The PDK used here is IHP SG13G2 with a modified .lib file: the timing, capacitance and power values were changed, while the .lef, .gds and wire RC files are unchanged. All results below are for the modified .lib, and differ from what the original PDK gives.

**config.mk**
```make
export PLATFORM = ihp-sg13g2
export DESIGN_NAME = digit_scan_ctrl
export DESIGN_NICKNAME = d
export VERILOG_FILES = /design/src/rtl/digit_scan_ctrl.sv
export SDC_FILE = /design/constraint.sdc
export NUM_CORES = 1
export LEC_CHECK = 0
export BUFFER_PORTS_ARGS = -buffer_cell sg13g2_buf_2
export CORE_ASPECT_RATIO = 0.75
export CORE_MARGIN = 25
export CORE_UTILIZATION = 33
export CTS_CLUSTER_DIAMETER = 80
export DETAILED_ROUTE_END_ITERATION = 10
export LIB_FILES = /design/modified/sg13g2_stdcell_typ_1p20V_25C.lib
export PLACE_DENSITY_LB_ADDON = 0.05
export SLEW_MARGIN = 40
export SYNTH_ARGS = -nofsm -noshare
export SYNTH_HDL_FRONTEND = slang
export SYNTH_SLANG_ARGS = --single-unit
```
**constraint.sdc**
```tcl
create_clock -name clk -period 1.3 [get_ports clk]
set_input_delay 0 -clock clk [delete_from_list [all_inputs] [get_ports clk]]
set_output_delay 0 -clock clk [all_outputs]
set_load 0.02 [all_outputs]
```
**src/rtl/digit_scan_ctrl.sv**
```systemverilog
// digit_scan_ctrl: multiplexed N-digit 7-segment scan controller with frame-synchronous display update.
// Optional leading-zero blanking is built when LEADING_ZERO_BLANK_EN is defined.
module digit_scan_ctrl #(
    parameter int DIGITS = 8,
    parameter int DIV    = 100000,
    parameter int GAP    = 16
) (
    input  logic                  clk,
    input  logic                  rst_n,
    input  logic                  load,
    input  logic [4*DIGITS-1:0]   value_in,
    input  logic [DIGITS-1:0]     dp_in,
    output logic [3:0]            num,
    output logic                  dp_n,
    output logic [DIGITS-1:0]     digit_sel_n,
    output logic                  frame_done
);
    localparam int CW = $clog2(DIV);
    localparam int IW = DIGITS > 1 ? $clog2(DIGITS) : 1;
    localparam logic [CW-1:0] CNT_MAX = CW'(DIV - 1);
    localparam logic [CW-1:0] GAP_C   = CW'(GAP);
    localparam logic [IW-1:0] IDX_MAX = IW'(DIGITS - 1);

    typedef enum logic {S_GAP, S_SHOW} state_t;

    state_t              state_q, state_d;
    logic [CW-1:0]       cnt_q, cnt_d;
    logic [IW-1:0]       idx_q, idx_d;
    logic [4*DIGITS-1:0] shadow_q, shadow_d, disp_q, disp_d;
    logic [DIGITS-1:0]   sdp_q, sdp_d, ddp_q, ddp_d;
    logic [3:0]          num_d, nib;
    logic                dp_n_d, fd_d, wrap;
    logic [DIGITS-1:0]   sel_d;

    // Load path: shadow takes every load; display copies shadow (or a coincident load) at the frame boundary
    always_comb begin
        shadow_d = load ? value_in : shadow_q;
        sdp_d    = load ? dp_in : sdp_q;
        disp_d   = frame_done ? shadow_d : disp_q;
        ddp_d    = frame_done ? sdp_d : ddp_q;
    end

`ifdef LEADING_ZERO_BLANK_EN
    logic [DIGITS-1:0] blank;
    logic              run;
    // Leading zeros of the upcoming display value, scanning down from the top digit; digit 0 never blanks
    always_comb begin
        run   = 1'b1;
        blank = '0;
        for (int k = DIGITS - 1; k > 0; k--) begin
            run      = run & (disp_d[4*k +: 4] == 4'h0) & ~ddp_d[k];
            blank[k] = run;
        end
    end
`endif

    // Slot counter, digit index, GAP/SHOW transition and the next values of the registered outputs
    always_comb begin
        wrap    = cnt_q == CNT_MAX;
        cnt_d   = wrap ? '0 : cnt_q + 1'b1;
        idx_d   = wrap ? (idx_q == IDX_MAX ? '0 : idx_q + 1'b1) : idx_q;
        state_d = wrap ? S_GAP : (cnt_d == GAP_C ? S_SHOW : state_q);
        fd_d    = (cnt_d == CNT_MAX) && (idx_d == IDX_MAX);
        nib     = disp_d[{idx_d, 2'b00} +: 4];
`ifdef LEADING_ZERO_BLANK_EN
        num_d   = blank[idx_d] ? 4'hF : nib;
`else
        num_d   = nib;
`endif
        dp_n_d  = state_d == S_SHOW ? ~ddp_d[idx_d] : 1'b1;
        sel_d   = state_d == S_SHOW ? ~(DIGITS'(1) << idx_d) : '1;
    end

    // State, storage and output registers with synchronous active-low reset
    always_ff @(posedge clk) begin
        if (!rst_n) begin
            state_q     <= S_GAP;
            cnt_q       <= '0;
            idx_q       <= '0;
            shadow_q    <= '1;
            sdp_q       <= '0;
            disp_q      <= '1;
            ddp_q       <= '0;
            num         <= 4'hF;
            dp_n        <= 1'b1;
            digit_sel_n <= '1;
            frame_done  <= 1'b0;
        end else begin
            state_q     <= state_d;
            cnt_q       <= cnt_d;
            idx_q       <= idx_d;
            shadow_q    <= shadow_d;
            sdp_q       <= sdp_d;
            disp_q      <= disp_d;
            ddp_q       <= ddp_d;
            num         <= num_d;
            dp_n        <= dp_n_d;
            digit_sel_n <= sel_d;
            frame_done  <= fd_d;
        end
    end
endmodule
```
**ihp-sg13g2_excerpts/config.mk**
```make
# From ihp-sg13g2/config.mk (excerpt)
# The design's config.mk overrides what is set with ?=.
export DONT_USE_CELLS += \
sg13g2_lgcp_1 \
sg13g2_sighold \
sg13g2_slgcp_1 \
sg13g2_dfrbp_2
export IO_PLACER_V ?= Metal2
export IO_PLACER_H ?= Metal3
export CORE_MARGIN ?= 17.5
export PLACE_DENSITY ?= 0.65
export MIN_ROUTING_LAYER    ?= Metal2
export MAX_ROUTING_LAYER    ?= Metal5
```
**ihp-sg13g2_excerpts/tech.lef**
```lef
# From ihp-sg13g2/lef/sg13g2_tech.lef (excerpt)
LAYER Metal1
  TYPE ROUTING ;
  DIRECTION HORIZONTAL ;
  PITCH 0.42 ;
  WIDTH 0.16 ;
END Metal1
LAYER Metal2
  TYPE ROUTING ;
  DIRECTION VERTICAL ;
  PITCH 0.48 ;
  WIDTH 0.20 ;
END Metal2
LAYER Metal3
  TYPE ROUTING ;
  DIRECTION HORIZONTAL ;
  PITCH 0.42 ;
  WIDTH 0.20 ;
END Metal3
LAYER Metal4
  TYPE ROUTING ;
  DIRECTION VERTICAL ;
  PITCH 0.48 ;
  WIDTH 0.20 ;
END Metal4
LAYER Metal5
  TYPE ROUTING ;
  DIRECTION HORIZONTAL ;
  PITCH 0.42 ;
  WIDTH 0.20 ;
END Metal5
# From ihp-sg13g2/lef/sg13g2_stdcell.lef (excerpt)
SITE CoreSite
  CLASS CORE ;
  SIZE 0.48 BY 3.78 ;
END CoreSite
```
**ihp-sg13g2_excerpts/setRC.tcl**
```tcl
# From ihp-sg13g2/setRC.tcl (excerpt)
# kohm/um and pF/um, for estimates until the routed wires are extracted.
set_layer_rc -layer Metal2 -resistance 2.53519E-03 -capacitance 1.69121E-04
set_layer_rc -layer Metal3 -resistance 1.54329E-03 -capacitance 1.82832E-04
set_layer_rc -layer Metal4 -resistance 6.31424E-04 -capacitance 1.66454E-04
set_layer_rc -layer Metal5 -resistance 6.84051E-04 -capacitance 8.57431E-05
set_wire_rc -signal -resistance 2.07259E-03 -capacitance 1.73072E-04
set_wire_rc -clock -resistance 2.48603E-03 -capacitance 1.44812E-04
```
**ihp-sg13g2_excerpts/modified/cells.lib**
```liberty
/* Modified .lib (not the original IHP SG13G2 values) */
/* Excerpt of the modified library that the flow read. It holds, for a selection of cell families,
   the type with the most total area after synthesis (run 1). Some cells of the worst setup path
   after layout (run 1) are included. Delay tables are given for some arcs of that path, cut to the
   rows and columns near its slews and loads. Of an arc's conditions, only those that set its delay
   on the path are kept. Further tables are examples, with their first few index points only. Other
   cells, attributes and tables are omitted. */
/* /design/modified/sg13g2_stdcell_typ_1p20V_25C.lib (modified) */
library (sg13g2_stdcell_typ_1p20V_25C) {
  delay_model : table_lookup;
  capacitive_load_unit (1,pf);
  leakage_power_unit : "1pW";
  time_unit : "1ns";
  voltage_unit : "1V";
  nom_voltage : 1.2;
  power_lut_template (POWER_7x7ds1) {
    variable_1 : input_transition_time;
    variable_2 : total_output_net_capacitance;
  }
  lu_table_template (TIMING_DELAY_7x7ds1) {
    variable_1 : input_net_transition;
    variable_2 : total_output_net_capacitance;
  }
  power_lut_template (passive_POWER_7x1ds1) {
    variable_1 : input_transition_time;
  }
  cell (sg13g2_a21oi_1) {
    area : 9.072;
    cell_leakage_power : 100.74;
    pin (Y) {
      direction : "output";
      function : "!((A1*A2)+B1)";
      max_capacitance : 0.3;
    }
    pin (A1) {
      direction : "input";
      capacitance : 0.002381;
    }
    pin (A2) {
      direction : "input";
      capacitance : 0.0024091;
    }
    pin (B1) {
      direction : "input";
      capacitance : 0.00227385;
    }
  }
  cell (sg13g2_a22oi_1) {
    area : 10.8486;
    pin (Y) {
      direction : "output";
      function : "!((A1*A2)+(B1*B2))";
      max_capacitance : 0.3;
      timing () {
        related_pin : "A1";
        timing_sense : negative_unate;
        timing_type : combinational;
        when : "(A2 * B1)";
        cell_fall (TIMING_DELAY_7x7ds1) {
          index_1 ("0.0186, 0.0966");
          index_2 ("0.001, 0.0234, 0.039");
          values ( \
            "0.047603, 0.149447, 0.218121", \
            "0.0814122, 0.194429, 0.263547" \
          );
        }
      }
    }
    pin (A1) {
      direction : "input";
      capacitance : 0.00245185;
    }
    pin (A2) {
      direction : "input";
      capacitance : 0.0024456;
    }
    pin (B1) {
      direction : "input";
      capacitance : 0.00239992;
    }
    pin (B2) {
      direction : "input";
      capacitance : 0.00238216;
    }
  }
  cell (sg13g2_and2_1) {
    area : 9.072;
    cell_leakage_power : 141.738;
    pin (X) {
      direction : "output";
      function : "(A*B)";
      max_capacitance : 0.3;
    }
    pin (A) {
      direction : "input";
      capacitance : 0.0019832;
    }
    pin (B) {
      direction : "input";
      capacitance : 0.00197817;
    }
  }
  cell (sg13g2_and4_2) {
    area : 16.3296;
    pin (X) {
      direction : "output";
      function : "(A*B*C*D)";
      max_capacitance : 0.6;
      timing () {
        related_pin : "D";
        timing_sense : positive_unate;
        timing_type : combinational;
        cell_rise (TIMING_DELAY_7x7ds1) {
          index_1 ("0.0186, 0.0966");
          index_2 ("0.001, 0.0468, 0.078");
          values ( \
            "0.127672, 0.202875, 0.238976", \
            "0.149416, 0.224902, 0.261242" \
          );
        }
      }
    }
    pin (A) {
      direction : "input";
      capacitance : 0.00185146;
    }
    pin (B) {
      direction : "input";
      capacitance : 0.00194421;
    }
    pin (C) {
      direction : "input";
      capacitance : 0.0019425;
    }
    pin (D) {
      direction : "input";
      capacitance : 0.00194774;
    }
  }
  cell (sg13g2_buf_1) {
    area : 7.2576;
    cell_leakage_power : 89.3568;
    pin (X) {
      direction : "output";
      function : "A";
      max_capacitance : 0.3;
    }
    pin (A) {
      direction : "input";
      capacitance : 0.00158437;
    }
  }
  cell (sg13g2_buf_8) {
    area : 23.5872;
    pin (X) {
      direction : "output";
      function : "A";
      max_capacitance : 2.4;
      timing () {
        related_pin : "A";
        timing_sense : positive_unate;
        timing_type : combinational;
        cell_rise (TIMING_DELAY_7x7ds1) {
          index_1 ("0.0186, 0.0966, 0.174");
          index_2 ("0.001, 0.1872");
          values ( \
            "0.0636923, 0.146731", \
            "0.106793, 0.191172", \
            "0.134835, 0.221452" \
          );
        }
      }
    }
    pin (A) {
      direction : "input";
      capacitance : 0.00599605;
    }
  }
  cell (sg13g2_dfrbpq_1) {
    area : 48.9888;
    cell_leakage_power : 367.572;
    pin (Q) {
      direction : "output";
      function : "IQ";
      max_capacitance : 0.3;
    }
    pin (CLK) {
      direction : "input";
      capacitance : 0.00218805;
      internal_power () {
        rise_power (passive_POWER_7x1ds1) {
          index_1 ("0.0186, 0.0966, 0.174");
          values ( \
            "0.00839557, 0.00810198, 0.00812204" \
          );
        }
      }
    }
    pin (D) {
      direction : "input";
      capacitance : 0.0011215;
    }
    pin (RESET_B) {
      direction : "input";
      capacitance : 0.00401846;
    }
    ff (IQ,IQN) {
      clear : "RESET_B'";
      clocked_on : "CLK";
      next_state : "D";
    }
  }
  cell (sg13g2_dfrbpq_2) {
    area : 50.8032;
    pin (Q) {
      direction : "output";
      function : "IQ";
      max_capacitance : 0.6;
      timing () {
        related_pin : "CLK";
        timing_sense : non_unate;
        timing_type : rising_edge;
        cell_rise (TIMING_DELAY_7x7ds1) {
          index_1 ("0.0186, 0.0966, 0.174");
          index_2 ("0.001, 0.0468");
          values ( \
            "0.150731, 0.215321", \
            "0.184525, 0.249107", \
            "0.207644, 0.27221" \
          );
        }
      }
    }
    pin (CLK) {
      direction : "input";
      capacitance : 0.00219546;
    }
    pin (D) {
      direction : "input";
      capacitance : 0.00112439;
    }
    pin (RESET_B) {
      direction : "input";
      capacitance : 0.00405327;
    }
    ff (IQ,IQN) {
      clear : "RESET_B'";
      clocked_on : "CLK";
      next_state : "D";
    }
  }
  cell (sg13g2_inv_1) {
    area : 5.4432;
    cell_leakage_power : 76.2339;
    pin (Y) {
      direction : "output";
      function : "!(A)";
      max_capacitance : 0.3;
      timing () {
        related_pin : "A";
        timing_sense : negative_unate;
        timing_type : combinational;
        cell_rise (TIMING_DELAY_7x7ds1) {
          index_1 ("0.0186, 0.0966");
          index_2 ("0.001, 0.0234");
          values ( \
            "0.0164518, 0.0679175", \
            "0.0318667, 0.101903" \
          );
        }
      }
    }
    pin (A) {
      direction : "input";
      capacitance : 0.00278143;
    }
  }
  cell (sg13g2_mux2_1) {
    area : 18.144;
    cell_leakage_power : 295.607;
    pin (X) {
      direction : "output";
      function : "(!S*A0)+(S*A1)";
      max_capacitance : 0.3;
      timing () {
        related_pin : "A0";
        timing_sense : positive_unate;
        timing_type : combinational;
        cell_rise (TIMING_DELAY_7x7ds1) {
          index_1 ("0.0186, 0.0966, 0.174");
          index_2 ("0.001, 0.0234, 0.039");
          values ( \
            "0.0660981, 0.125182, 0.16232", \
            "0.0958103, 0.155173, 0.192392", \
            "0.116029, 0.176139, 0.213477" \
          );
        }
      }
      internal_power () {
        related_pin : "S";
        rise_power (POWER_7x7ds1) {
          index_1 ("0.0186, 0.0966, 0.174");
          index_2 ("0.001, 0.0234");
          values ( \
            "0.00671681, 0.00699845", \
            "0.00664922, 0.00691658", \
            "0.00662613, 0.0068411" \
          );
        }
      }
    }
    pin (A0) {
      direction : "input";
      capacitance : 0.00239127;
    }
    pin (A1) {
      direction : "input";
      capacitance : 0.00248076;
    }
    pin (S) {
      direction : "input";
      capacitance : 0.00434327;
    }
  }
  cell (sg13g2_nand2_1) {
    area : 7.2576;
    cell_leakage_power : 64.184;
    pin (Y) {
      direction : "output";
      function : "!(A*B)";
      max_capacitance : 0.3;
    }
    pin (A) {
      direction : "input";
      capacitance : 0.00303023;
    }
    pin (B) {
      direction : "input";
      capacitance : 0.00312703;
    }
  }
  cell (sg13g2_nand4_1) {
    area : 10.8864;
    pin (Y) {
      direction : "output";
      function : "!(A*B*C*D)";
      max_capacitance : 0.3;
      timing () {
        related_pin : "C";
        timing_sense : negative_unate;
        timing_type : combinational;
        cell_fall (TIMING_DELAY_7x7ds1) {
          index_1 ("0.0186, 0.0966");
          index_2 ("0.001, 0.0234, 0.039");
          values ( \
            "0.0578085, 0.187693, 0.277123", \
            "0.0765332, 0.209584, 0.299319" \
          );
        }
      }
    }
    pin (A) {
      direction : "input";
      capacitance : 0.00301458;
    }
    pin (B) {
      direction : "input";
      capacitance : 0.00316086;
    }
    pin (C) {
      direction : "input";
      capacitance : 0.00318052;
    }
    pin (D) {
      direction : "input";
      capacitance : 0.00314931;
    }
  }
  cell (sg13g2_nor2_1) {
    area : 7.2576;
    cell_leakage_power : 63.0219;
    pin (Y) {
      direction : "output";
      function : "!(A+B)";
      max_capacitance : 0.3;
    }
    pin (A) {
      direction : "input";
      capacitance : 0.0022501;
    }
    pin (B) {
      direction : "input";
      capacitance : 0.0021601;
    }
  }
  cell (sg13g2_nor4_2) {
    area : 21.7728;
    pin (Y) {
      direction : "output";
      function : "!(A+B+C+D)";
      max_capacitance : 0.6;
      timing () {
        related_pin : "D";
        timing_sense : negative_unate;
        timing_type : combinational;
        cell_rise (TIMING_DELAY_7x7ds1) {
          index_1 ("0.0186, 0.0966, 0.174");
          index_2 ("0.001, 0.0468");
          values ( \
            "0.0579073, 0.31612", \
            "0.0804796, 0.339944", \
            "0.0971013, 0.365337" \
          );
        }
      }
    }
    pin (A) {
      direction : "input";
      capacitance : 0.00426157;
    }
    pin (B) {
      direction : "input";
      capacitance : 0.0042307;
    }
    pin (C) {
      direction : "input";
      capacitance : 0.00419732;
    }
    pin (D) {
      direction : "input";
      capacitance : 0.00409514;
    }
  }
  cell (sg13g2_o21ai_1) {
    area : 9.072;
    cell_leakage_power : 81.0496;
    pin (Y) {
      direction : "output";
      function : "!((A1+A2)*B1)";
      max_capacitance : 0.3;
      timing () {
        related_pin : "A1";
        timing_sense : negative_unate;
        timing_type : combinational;
        cell_rise (TIMING_DELAY_7x7ds1) {
          index_1 ("0.0186, 0.0966");
          index_2 ("0.001, 0.0234");
          values ( \
            "0.0701836, 0.234808", \
            "0.100116, 0.268834" \
          );
        }
      }
    }
    pin (A1) {
      direction : "input";
      capacitance : 0.00246123;
    }
    pin (A2) {
      direction : "input";
      capacitance : 0.00243864;
    }
    pin (B1) {
      direction : "input";
      capacitance : 0.00234303;
    }
  }
  cell (sg13g2_or2_1) {
    area : 9.072;
    cell_leakage_power : 89.6181;
    pin (X) {
      direction : "output";
      function : "(A+B)";
      max_capacitance : 0.3;
      timing () {
        related_pin : "A";
        timing_sense : positive_unate;
        timing_type : combinational;
        cell_rise (TIMING_DELAY_7x7ds1) {
          index_1 ("0.0186, 0.0966");
          index_2 ("0.001, 0.0234, 0.039");
          values ( \
            "0.0569304, 0.123564, 0.167432", \
            "0.0944657, 0.161628, 0.205549" \
          );
        }
      }
      internal_power () {
        related_pin : "B";
        rise_power (POWER_7x7ds1) {
          index_1 ("0.0186, 0.0966");
          index_2 ("0.001, 0.0234");
          values ( \
            "0.00372586, 0.00401625", \
            "0.00353735, 0.00376373" \
          );
        }
      }
    }
    pin (A) {
      direction : "input";
      capacitance : 0.00180219;
    }
    pin (B) {
      direction : "input";
      capacitance : 0.0016769;
    }
  }
  cell (sg13g2_tiehi) {
    area : 7.2576;
    cell_leakage_power : 38.3236;
    pin (L_HI) {
      direction : "output";
      function : "1";
    }
  }
  cell (sg13g2_xnor2_1) {
    area : 14.5152;
    cell_leakage_power : 138.285;
    pin (Y) {
      direction : "output";
      function : "!(A^B)";
      max_capacitance : 0.3;
      timing () {
        related_pin : "A";
        timing_sense : non_unate;
        timing_type : combinational;
        cell_rise (TIMING_DELAY_7x7ds1) {
          index_1 ("0.0186, 0.0966");
          index_2 ("0.001, 0.0234, 0.039");
          values ( \
            "0.0587478, 0.201328, 0.298455", \
            "0.0884928, 0.23607, 0.333589" \
          );
        }
      }
    }
    pin (A) {
      direction : "input";
      capacitance : 0.00427256;
    }
    pin (B) {
      direction : "input";
      capacitance : 0.00386712;
    }
  }
}
```
(results with the modified .lib)
* After elaboration in Yosys (flattened, before gate mapping)
Index checks and enable logic that the tools add are counted.
W data, S select, Z words.
** Storage, ports and cells
- Bits in writable memories :: 0
- Word-level logic and storage cells :: 36
- Output and inout port bits :: 14
- ROM bits :: 0
- Memories kept :: 0
- Register bits after elaboration :: 115
- Bits of input ports :: 43
- Latch bits :: 0
** Cells by class
- Equality and inequality tests :: 5
- Multiplexer cells :: 11
- Multiply operators :: 0
- Order comparisons :: 1
- Bitwise operators :: 2
- Add/subtract/negate cells :: 2
- Shift-type cells :: 2
- Div/mod/pow operators :: 0
- Reduce and logical (&&, ||, !) cells :: 2
** Operators by type and width (count)
- $mux W32 :: 2
- $eq A17 B17 Y1 const B :: 2
- $shiftx A32 B6 Y4 :: 1
- $add A17 B1 Y17 const B :: 1
- $eq A17 B5 Y1 const B :: 1
- $mux W17 :: 1
- $mux W8 :: 2
- $not A8 Y8 :: 1
- $shl A1 B3 Y8 const A :: 1
- $eq A3 B3 Y1 const B :: 2
- $mux W3 :: 2
- $lt A3 B4 Y1 const B :: 1
- $add A3 B1 Y3 const B :: 1
- $bmux W1 S3 :: 1
- $mux W1 :: 3
- $reduce_and A2 Y1 :: 1
- $logic_and A1 B1 Y1 :: 1
- $not A1 Y1 :: 1

* Logic depth before layout (Yosys ltp)
Gate-level depths: netlist (run 1).
- Word-level depth :: 6
- Depth in mapped cells :: 9
- Mapped depth without buffers :: 6

* Least setup slack after synthesis (run 1)
No wires, ideal clock.
- Path type :: register to register
- Start point :: register cnt_q[2]
- End point :: register digit_sel_n[0]
- Arrival :: 1.152 ns
- Stages on the path, launching flop included :: 9
- Period minus slack after synthesis :: 1.259 ns
- Setup time :: 0.107 ns
- Required time :: 1.193 ns
- Buffers on the path :: 2
- Slack :: 0.041 ns
- Cell sequence :: dfrbpq_1 -> buf_8 -> nand4_1 -> buf_4 -> or4_1 -> nor4_2 -> a21oi_2 -> or4_1 -> a21o_1
** On the way
- Word-level cells in the longest chain between the ends :: 6
- Elaborated cells between the ends (all ways) :: 10
- Classes of those cells :: add/sub: 1; eq/ne: 2; shift: 1; mux: 4; bitwise: 1; reduce/logical: 1
** RTL lines
- from (decl) :: line 27 : logic [CW-1:0] cnt_q, cnt_d;
- from (signal assigned) :: line 90 : cnt_q <= cnt_d;
- $add A17 B1 Y17 or $eq A17 B17 Y1 (tied branches) :: line 60, 59
- $mux W17 :: line 60 : cnt_d = wrap ? '0 : cnt_q + 1'b1;
- $eq A17 B5 Y1 :: line 62 : state_d = wrap ? S_GAP : (cnt_d == GAP_C ? S_SHOW : state_q);
- $mux W1 (2 in a row) :: line 62
- $reduce_and A2 Y1 (no line)
- to (signal assigned) :: line 98 : digit_sel_n <= sel_d;
- to (decl) :: line 15 : output logic [DIGITS-1:0] digit_sel_n,
Several ways; a longest one is shown, not always the timed one.
A chain may end at the register's enable or synchronous reset.

* Worst setup path after layout (run 1)
- Start point :: register cnt_q[3]
- End point :: register digit_sel_n[0]
The elaborated chain is that of the path after synthesis.

* Use of the excerpt's cells after synthesis (run 1)
** Instances and area
- dfrbpq_1 :: count 115, area of all instances 5633.7 µm²
- mux2_1 :: count 55, area of all instances 997.9 µm²
- or2_1 :: count 49, area of all instances 444.5 µm²
- nand2_1 :: count 58, area of all instances 420.9 µm²
- a21oi_1 :: count 41, area of all instances 372.0 µm²
- o21ai_1 :: count 32, area of all instances 290.3 µm²
- buf_1 :: count 37, area of all instances 268.5 µm²
- nand4_1 :: count 24, area of all instances 261.3 µm²
- nor2_1 :: count 35, area of all instances 254.0 µm²
- and2_1 :: count 25, area of all instances 226.8 µm²
- xnor2_1 :: count 9, area of all instances 130.6 µm²
- inv_1 :: count 20, area of all instances 108.9 µm²
- buf_8 :: count 4, area of all instances 94.3 µm²
- a22oi_1 :: count 7, area of all instances 75.9 µm²
- nor4_2 :: count 3, area of all instances 65.3 µm²
- tiehi :: count 1, area of all instances 7.3 µm²
- types not in the excerpt (19) :: count 94, area of all instances 1099.5 µm²
- all cells :: count 609, area of all instances 10751.9 µm²

* Slew, load and delay along the final worst setup path (run 1)
Extracted parasitics: loads include the wires, and delays are computed at the effective capacitance, not at the whole load.
** Start of the path
- Path type :: register to register
- Launch clock arrival :: 0.3708 ns
** Arcs
- dfrbpq_2 :: arc CLK to Q, transitions rise to rise, wire delay to the input 0.0000 ns, input transition 0.0243 ns, load 0.0132 pF, arc delay 0.1704 ns, arrival at the output 0.5411 ns
- nand4_1 :: arc C to Y, transitions rise to fall, wire delay to the input 0.0001 ns, input transition 0.0363 ns, load 0.0118 pF, arc delay 0.1250 ns, arrival at the output 0.6662 ns
- buf_2 :: arc A to X, transitions fall to fall, wire delay to the input 0.0002 ns, input transition 0.1169 ns, load 0.0070 pF, arc delay 0.1276 ns, arrival at the output 0.7940 ns
- nor4_2 :: arc D to Y, transitions fall to rise, wire delay to the input 0.0001 ns, input transition 0.0312 ns, load 0.0106 pF, arc delay 0.1158 ns, arrival at the output 0.9099 ns
- buf_2 :: arc A to X, transitions rise to rise, wire delay to the input 0.0001 ns, input transition 0.1379 ns, load 0.0140 pF, arc delay 0.1445 ns, arrival at the output 1.0545 ns
- buf_8 :: arc A to X, transitions rise to rise, wire delay to the input 0.0001 ns, input transition 0.0491 ns, load 0.0086 pF, arc delay 0.0839 ns, arrival at the output 1.1386 ns
- and4_2 :: arc D to X, transitions rise to rise, wire delay to the input 0.0000 ns, input transition 0.0221 ns, load 0.0234 pF, arc delay 0.1652 ns, arrival at the output 1.3038 ns
- a22oi_1 :: arc A1 to Y, transitions rise to fall, wire delay to the input 0.0002 ns, input transition 0.0631 ns, load 0.0048 pF, arc delay 0.0853 ns, arrival at the output 1.3893 ns
- a21o_1 :: arc B1 to X, transitions fall to fall, wire delay to the input 0.0000 ns, input transition 0.0848 ns, load 0.0024 pF, arc delay 0.1303 ns, arrival at the output 1.5197 ns
** End of the path
- Arrival :: 1.5197 ns
- Required time :: 1.5712 ns
- Slack :: 0.0516 ns

(results with the modified .lib)
==> results of run 1 <==
-- cells by family after synthesis --
family	Yosys count	synth area share [%]
mux	58	10.34
compound gates	86	7.625
flops	115	52.40
simple gates	260	21.85
xor+xnor	14	1.890
buf+inv	75	5.822
other cells	1	0.06750
-- where the power goes --
| part | internal, W | switching (W) |
|---|---|---|
| Sequential | 0.00349 | 0.0000138 |
| Combinational | 0.000158 | 0.000150 |
| Clock | 0.00319 | 0.00119 |
| Total | 0.00684 | 0.00136 |
-- stage by stage --
step / hold WS (ns) / instance area (um^2) / util [%] / power (W) / setup TNS [ns]
5_1_grt: 0.02445 / 14830 / 47.19 / 0.008513 / -0.1226
2_1_floorplan: 0.1673 / 11580 / - / 0.003686 / 0
3_5_place_dp: 0.2414 / 12160 / 38.69 / 0.003772 / -0.01340
4_1_cts: 0.02195 / 14560 / 46.33 / 0.008253 / 0
6_report: 0.03098 / 14830 / 47.19 / 0.008194 / 0
3_3_place_gp: 0.2453 / 12160 / 38.69 / 0.003767 / 0
-- cells in the mapped netlist, types with 2 or more instances --
cell type / n / area (um^2)
dfrbpq_1: 115 / 5634
nand2_1: 58 / 420.9
mux2_1: 55 / 997.9
or2_1: 49 / 444.5
a21oi_1: 41 / 372.0
buf_1: 37 / 268.5
nor2_1: 35 / 254.0
o21ai_1: 32 / 290.3
and2_1: 25 / 226.8
nand4_1: 24 / 261.3
inv_1: 20 / 108.9
nand3_1: 18 / 163.3
nor2b_1: 16 / 145.2
buf_2: 9 / 81.65
xnor2_1: 9 / 130.6
a22oi_1: 7 / 75.94
nand2b_1: 6 / 54.43
nor3_1: 6 / 54.43
nor4_1: 6 / 65.32
buf_4: 5 / 72.58
xor2_1: 5 / 72.58
and4_1: 4 / 58.06
buf_8: 4 / 94.35
a21o_1: 3 / 38.10
mux4_1: 3 / 114.3
nor4_2: 3 / 65.32
or3_1: 3 / 38.10
or4_1: 3 / 43.55
a21oi_2: 2 / 29.03
-- timing repair --
| item | CTS | global route |
|---|---|---|
| endpoints found under the hold margin | 75 | 0 |
| setup buffers | 3 | 19 |
| pin swaps | 3 | 18 |
| endpoints found under the setup margin | 4 | 15 |
| gates resized for setup | 3 | 35 |
| hold buffers | 41 | 0 |
| gates cloned | 0 | 0 |
-- worst register-to-register path: stages, from the launching register on --
cell and delay [ns]:
dfrbpq_2 0.17, nand4_1 0.13, buf_2 0.13, nor4_2 0.12, buf_2 0.14, buf_8 0.08
and4_2 0.17, a22oi_1 0.09, a21o_1 0.13
-- path summary, 6_finish.rpt --
| path | depth (start not counted) | slack (ns) | to | from |
|---|---|---|---|---|
| worst max-delay path | 8 | 0.05 | digit_sel_n[0] | cnt_q[3] |
| worst min-delay path | 3 | 0.03 | shadow_q[1] | load |
| worst max register to register | 8 | 0.05 | digit_sel_n[0] | cnt_q[3] |
| worst min register to register | 2 | 0.27 | state_q | state_q |
-- registers in the layout (all words and copies together), names as in the netlist --
signal and flops:
frame_done 1, dp_n 1, sdp_q 8, num 4, idx_q 3, disp_q 32
state_q 1, shadow_q 32, ddp_q 8, digit_sel_n 8, cnt_q 17
-- metal layers --
metal | GRT usage [%] | vias to the layer above | wire length [um]
Metal5 | 0 | - | 0
Metal4 | 0 | 0 | 218
Metal1 | - | 2673 | -
Metal2 | 11.58 | 2139 | 10490
Metal3 | 11.00 | 59 | 11600
-- area by class of cell --
class | count | share of cell area [%]
clock buffer | 62 | 11.41
timing repair buffer | 196 | 13.35
multi-input combinational | 418 | 30.78
sequential | 115 | 38.10
tie | 115 | 5.628
inverter | 20 | 0.7340
==> flow_summary.yaml, run 1 <==
cells_and_area:
  ff_latch_area_um2: 5650
  layout_commonest_cell: "tiehi"
  multi_input_area_um2: 4565
  n_antenna_cell: 0
  drive_above_1_share_pct: 19.22
  finalNonFillerCells: 926
  nFillCells: 1875
  final_cell_mix: "tiehi (115), dfrbpq_1 (106), buf_2 (80), buf_1 (72), nand2_1 (56)"
  num-nets-final: 958
  syn_to_final_growth_pct: 37.93
global_route:
  grt_usage_pct: 5.648
  grt_overflow_total: 0
  grt_pass1_wl_um: 34250
  antenna_found_initial: 0
  grt_max_degree: 17
  grt_pass1_vias: 5177
die:
  start_util_pct: 34.21
  ios: 57
  num_rows: 40
  die_h_um: 206.3
  die_x_um: 258.4
  tap_cells: 0
  coreArea_um2: 31430
  die-area_um2: 53320
timing:
  drv_fanout: 1
  setup_slack_ns: 0.05155
  fin_skew_ns: 0.006707
  fin_crit_sh_pct: 96.03
  slew_headroom_pct: 88.90
  max_freq_ghz: 0.8010
  worst_slew_pin_slew_ns: 0.2783
  final-hold-violation-count: 0
  grt_setup_unrepaired: "yes"
  maxSlewViolCount: 0
  setup_viol: 0
  period_needed_ns: 1.248
clock_tree:
  cts_buffers: 49
  root_buffer: "buf_8"
  cts_sinks: 115
  clk_pin_slew_ns: 0.03
  cts_tree: "done"
  htree_levels: 5
  clkLatencyLatePin_ns: 0.38
  clock_path_buffers: 3
logic_synthesis:
  syn_avg_cell_area_um2: 17.66
  synth_flop_cell: "dfrbpq_1"
  ys_seq_area_share_pct: 52.40
  ys_ff_latch: 115
  ys_types: 35
  syn-cell-area_um2: 10750
  ys_warn_count: 1
  syn_inst: 609
worst_setup_path:
  cpLargestDelayFamily: "simple AND/OR/NAND/NOR gates"
  crit_path_frequent_cell: "buf_2"
  arrival_ns: 1.52
  cp_max_fo: 5
  worst-path-buf-inv: 3
  crit_chain: "nand4_1 -> buf_2 -> nor4_2 -> buf_2 -> buf_8 -> and4_2 -> a22oi_1 -> a21o_1"
  critPathLaunchType: "register"
  slowest_delay_ns: 0.17
  end_kind: "register"
  crit_slowest_cell: "dfrbpq_2"
  crit_type: "register to register"
  crit_required_ns: 1.57
routing:
  drt_iter0_drc: 185
  wl_per_cell_um: 24.10
  drt_first_pass_iters: 4
  vias: 4871
  drc: 0
  viasPerCell: 5.260
  wirelength_um: 22310
  ant_nets: 0
placement:
  place_hpwl_um: 16850
  portBuffers: 56
  gp_congestion: 0.4783
  placedCellCount: 801
  place_ws_ns: -0.01340
status:
  status: "complete, but fails checks"
  violations: "fanout limit"
power:
  leakagePower_nw: 780.1
  power.density_nw_per_um2: 552.5
  peakVddDrop_mv: 34.18
flow_run:
  maxCapViolCount: 0
hold_path:
  hp-class: "input pin to register"
(Power assumes the default switching activity.)
==> inputs of run 2 (changes only) <==
--- a/config.mk
+++ b/config.mk
@@ -5,7 +5,7 @@
 export SDC_FILE = /design/constraint.sdc
 export NUM_CORES = 1
 export LEC_CHECK = 0
-export BUFFER_PORTS_ARGS = -buffer_cell sg13g2_buf_2
+export BUFFER_PORTS_ARGS = -buffer_cell sg13g2_buf_4
 export CORE_ASPECT_RATIO = 0.75
 export CORE_MARGIN = 25
 export CORE_UTILIZATION = 33
(results with the modified .lib)
==> run 2 against run 1 <==
Effect of this change: the flow still finishes with violations (fanout limit); critical path depth is 1 higher; via count is 1.0% lower; first-iteration DRC count grew 4.9%; combinational power grew 7.8%; final area rose by 1.7%; clock power down 0.9%; register-to-register slack got worse by 0.03 ns; final cell count is the same; fmax is 2.2% lower; die area unchanged; power is 0.24% lower; non-clock buffer count unchanged; critical path type unchanged; highest routed layer is now Metal5.
==> flow_summary.yaml, run 2 (same netlist as run 1, synthesis figures left out) <==
cells_and_area:
  n_antenna_cell: 0
  ff_latch_area_um2: 5643
  num-nets-final: 958
  syn_to_final_growth_pct: 40.25
  layout_commonest_cell: "tiehi"
  biggestRegsByFlops: "disp_q (32), shadow_q (32), cnt_q (17)"
  drive_above_1_share_pct: 16.52
  nFillCells: 1835
  final_cell_mix: "tiehi (115), dfrbpq_1 (110), buf_1 (83), buf_4 (69), nand2_1 (57)"
  multi_input_area_um2: 4527
  finalNonFillerCells: 926
worst_setup_path:
  end_kind: "register"
  arrival_ns: 1.52
  critPathLaunchType: "register"
  crit_chain: "nand4_1 -> buf_2 -> nor4_2 -> buf_1 -> a21oi_2 -> buf_2 -> a22oi_1 -> nor2_1 -> o21ai_1"
  r2r_cells: 9
  slowest_delay_ns: 0.17
  reg2reg_slack_ns: 0.02
  cp_max_fo: 4
  crit_slowest_cell: "dfrbpq_2"
  cpLargestDelayFamily: "buffers and inverters"
  crit_path_frequent_cell: "buf_2"
  crit_required_ns: 1.55
  crit_start: "cnt_q[3]"
  rr_startpoint: "cnt_q[3]"
  r2r_end: "digit_sel_n[2]"
  crit_type: "register to register"
  worst-path-buf-inv: 3
routing:
  ant_nets: 0
  drt_first_pass_iters: 4
  viasPerCell: 5.206
  drc: 0
  wirelength_um: 22020
  vias: 4821
  drt_iter0_drc: 194
  wl_per_cell_um: 23.78
global_route:
  grt_max_degree: 17
  grt_pass1_wl_um: 34710
  metal4_usage_pct: 0.008169
  grt_pass1_vias: 5349
  grt.busiest_layer: "Metal2"
  use_metal2_pct: 12.17
  antenna_found_initial: 0
  grt_overflow_total: 0
  grtUsagemetal3_pct: 10.70
  grt_usage_pct: 5.695
timing:
  worst_slew_pin_slew_ns: 0.2842
  slew_headroom_pct: 88.67
  fin_crit_sh_pct: 98.15
  period_needed_ns: 1.276
  grt_setup_unrepaired: "yes"
  final-hold-violation-count: 0
  setup_viol: 0
  tns_ns: 0
  fin_skew_ns: 0.003215
  max_freq_ghz: 0.7837
  drv_fanout: 1
  maxSlewViolCount: 0
die:
  coreArea_um2: 31430
  die-area_um2: 53320
  die_h_um: 206.3
  die_x_um: 258.4
  tap_cells: 0
  start_util_pct: 34.21
  num_rows: 40
  ios: 57
clock_tree:
  cts_tree: "done"
  cts_buffers: 49
  clock_path_buffers: 3
  cts_sinks: 115
  htree_levels: 5
  root_buffer: "buf_8"
  clk_pin_slew_ns: 0.03
  clkLatencyLatePin_ns: 0.37
placement:
  place_hpwl_um: 17020
  placedCellCount: 811
  gp_congestion: 0.4754
  portBuffers: 56
power:
  power.switching_w: 0.001314
  leakagePower_nw: 780.1
  p_seq_share_pct: 42.9
  pwr-share-clk_pct: 53.1
  power.density_nw_per_um2: 542.0
  peakVddDrop_mv: 7.779
  combPwrFrac_pct: 4.1
  p_int_w: 0.006859
  swShare_pct: 16.08
hold_path:
  holdPathEnd: "disp_q[19]"
  hp-class: "input pin to register"
  min_path_cells: 5
  hold_start: "load"
flow_run:
  maxCapViolCount: 0
status:
  violations: "fanout limit"
  status: "complete, but fails checks"
run 2: area by class of cell:
type / count / share of cell area, %
sequential: 115 / 37.42
multi-input combinational: 418 / 30.02
timing repair buffer: 196 / 15.08
clock buffer: 62 / 11.23
tie: 115 / 5.535
inverter: 20 / 0.7219
run 2: power groups by stage:
stage	clock network, W	logic (W)	registers, W
3_5_place_dp	0	0.000267	0.00353
3_3_place_gp	0	0.000262	0.00353
5_1_grt	0.00461	0.000381	0.00351
4_1_cts	0.00442	0.000336	0.00350
6_report	0.00434	0.000332	0.00350
2_1_floorplan	0	0.000166	0.00352
run 2: how the worst max path moves through the flow:
stage / end / slack, ns / depth (start not counted)
after global routing: digit_sel_n[2] / -0.06 / 9
after floorplan: digit_sel_n[0] / 0.04 / 8
final: digit_sel_n[2] / 0.02 / 9
after global placement: num[1] / 0.04 / 8
after CTS: num[2] / -0.003 / 8
after detailed placement: num[0] / -0.01 / 7
run 2: worst min-delay path, cell delays in order:
cell and delay, ns:
buf_4 0.11, mux2_1 0.11, o21ai_1 0.09, buf_1 0.09, nand2_1 0.03
run 2: per-layer routing:
layer   vias up  wire (um)  share of wire (%)
Metal1     2665          -                  -
Metal2     2109      10640                 48
Metal3       45      11210                 51
Metal4        2        164               0.74
Metal5        -          6              0.027
run 2: metrics by stage:
step	hold WS, ns	setup slack [ns]	utilization, %	power, W	instance area (um^2)
floorplan	0.1673	0.04065	-	0.003686	11580
global placement	0.1826	0.03664	39.86	0.003788	12520
detailed placement	0.1814	-0.01033	39.86	0.003795	12520
CTS	0.09868	-0.002647	47.58	0.008255	14950
global route	0.1035	-0.05995	47.99	0.008498	15080
finish	0.1107	0.02402	47.99	0.008174	15080
run 2: what timing repair did:
action | in CTS | in global routing
gates cloned | 0 | 0
setup buffers | 4 | 7
endpoints found under the setup margin | 7 | 15
hold endpoints to repair | 70 | 0
gates resized for setup | 1 | 18
hold buffers | 43 | 0
pin swaps | 4 | 13
==> inputs of run 3 (changes only) <==
--- a/config.mk
+++ b/config.mk
@@ -13,6 +13,7 @@
 export DETAILED_ROUTE_END_ITERATION = 10
 export LIB_FILES = /design/modified/sg13g2_stdcell_typ_1p20V_25C.lib
 export PLACE_DENSITY_LB_ADDON = 0.05
+export REMOVE_ABC_BUFFERS = 1
 export SLEW_MARGIN = 40
 export SYNTH_ARGS = -nofsm -noshare
 export SYNTH_HDL_FRONTEND = slang
(results with the modified .lib)
==> run 3 against run 2 <==
Effect of this change: the flow still finishes with violations (fanout limit); routed wire length is 2.0% higher; clock power hardly changed; clock skew is 0.0015 ns higher; via count is 0.81% lower; flip-flop and latch count stayed put; highest routed layer is now Metal4.
==> flow_summary.yaml, run 3 (same netlist as run 1, synthesis figures left out) <==
worst_setup_path:
  slowest_delay_ns: 0.24
  cp_max_fo: 4
  rr_startpoint: "cnt_q[2]"
  crit_start: "cnt_q[2]"
  r2r_end: "dp_n"
  r2r_cells: 7
  endpoint: "dp_n"
  critPathLaunchType: "register"
  arrival_ns: 1.55
  crit_path_frequent_cell: "or4_1"
  reg2reg_slack_ns: 0.01
  crit_slowest_cell: "or4_1"
  end_kind: "register"
  crit_chain: "nand4_1 -> buf_1 -> or4_1 -> nor4_2 -> a21oi_2 -> or4_1 -> a21o_1"
  crit_required_ns: 1.57
  cpLargestDelayFamily: "simple AND/OR/NAND/NOR gates"
  crit_type: "register to register"
  path_depth: 7
  worst-path-buf-inv: 1
die:
  die_x_um: 258.4
  die-area_um2: 53320
  num_rows: 40
  tap_cells: 0
  ios: 57
  die_h_um: 206.3
  start_util_pct: 34.21
  coreArea_um2: 31430
routing:
  drt-metal2-wl_um: 11260
  drt_iter0_drc: 183
  metal4_length_um: 341
  ant_nets: 0
  viasPerCell: 5.159
  dr_wl_metal3_um: 10860
  wl_per_cell_um: 24.23
  drc: 0
  drt_first_pass_iters: 4
  vias: 4782
  wirelength_um: 22460
clock_tree:
  cts_buffers: 49
  cts_tree: "done"
  cts_sinks: 115
  clkLatencyLatePin_ns: 0.37
  htree_levels: 5
  clk_pin_slew_ns: 0.03
  root_buffer: "buf_8"
  clock_path_buffers: 3
timing:
  final-hold-violation-count: 0
  max_freq_ghz: 0.7781
  period_needed_ns: 1.285
  setup_slack_ns: 0.01487
  tns_ns: 0
  hold_slack_ns: 0.006028
  drv_fanout: 1
  setup_viol: 0
  grt_setup_unrepaired: "yes"
  fin_skew_ns: 0.004763
  worst_slew_pin_slew_ns: 0.2687
  slew_headroom_pct: 89.28
  fin_crit_sh_pct: 98.86
  maxSlewViolCount: 0
cells_and_area:
  nFillCells: 1833
  biggestRegsByFlops: "disp_q (32), shadow_q (32), cnt_q (17)"
  final_cell_mix: "tiehi (115), dfrbpq_1 (108), buf_1 (72), buf_4 (70), nand2_1 (58)"
  final_area_um2: 15190
  layout_commonest_cell: "tiehi"
  syn_to_final_growth_pct: 41.29
  drive_above_1_share_pct: 18.55
  num-nets-final: 959
  n_antenna_cell: 0
  finalNonFillerCells: 927
placement:
  place_hpwl_um: 16920
  placedCellCount: 808
  place_area_um2: 12510
  gp_congestion: 0.4735
  place_ws_ns: -0.04678
  portBuffers: 56
status:
  violations: "fanout limit"
  status: "complete, but fails checks"
hold_path:
  hp-class: "input pin to register"
power:
  power.density_nw_per_um2: 540.9
  peakVddDrop_mv: 11.36
  leakagePower_nw: 776.3
flow_run:
  maxCapViolCount: 0
global_route:
  grt_overflow_total: 0
  grt_usage_pct: 5.713
  antenna_found_initial: 0
  grt_max_degree: 17
  grt_pass1_vias: 5242
  grt_pass1_wl_um: 34740
## run 3: cell types whose count changed in the layout (fill, tap and decap cells not counted), sizes merged
cell         change
dlygate4sd3      +1
## run 3: layout make-up
class / instances / area (um^2) / area share (%)
clock buffer: 62 / 1693 / 11.14
multi-input combinational: 418 / 4565 / 30.05
inverter: 20 / 108.9 / 0.7166
timing repair buffer: 197 / 2344 / 15.43
sequential: 115 / 5646 / 37.17
tie: 115 / 834.6 / 5.494
## run 3: report_power, final
group	internal, W	switching [W]
Sequential	0.00349	0.0000160
Clock	0.00319	0.00118
Combinational	0.000187	0.000153
## run 3: worst register-to-register path: cells and delay by family, from the launching register on
kind                   cells  stage delay [ns]
and+or+nand+nor            4             0.68
AOI/OAI and AO/OA          2             0.23
DFF                        1             0.17
buffers and inverters      1             0.10
## run 3: what timing repair did
action / CTS / global route
hold endpoints to repair: 76 / 0
hold buffers: 44 / 0
endpoints found under the setup margin: 6 / 14
gates resized for setup: 3 / 33
pin swaps: 2 / 24
setup buffers: 2 / 11
## run 3: per-layer routing
layer | global-route usage, % | part of all wire (%) | vias up
Metal3 | 10.21 | 48 | 71
Metal5 | 0 | 0 | -
Metal1 | - | - | 2664
Metal2 | 12.88 | 50 | 2047
Metal4 | 0 | 1.5 | 0
## run 3: how the worst min path moves through the flow
stage,to,startpoint,cells after the start,slack (ns)
finish,disp_q[7],load,4,0.006
global route,disp_q[7],load,4,0.02
CTS,disp_q[7],load,4,0.004
detailed placement,disp_q[10],rst_n,2,0.22
global placement,disp_q[10],rst_n,2,0.22
floorplan,disp_q[0],rst_n,1,0.05
## run 3: stage by stage
stage	util (%)	total power, W
2_1_floorplan	-	0.003649
3_3_place_gp	39.80	0.003794
3_5_place_dp	39.80	0.003796
4_1_cts	47.55	0.008288
5_1_grt	48.34	0.008546
6_report	48.34	0.008217
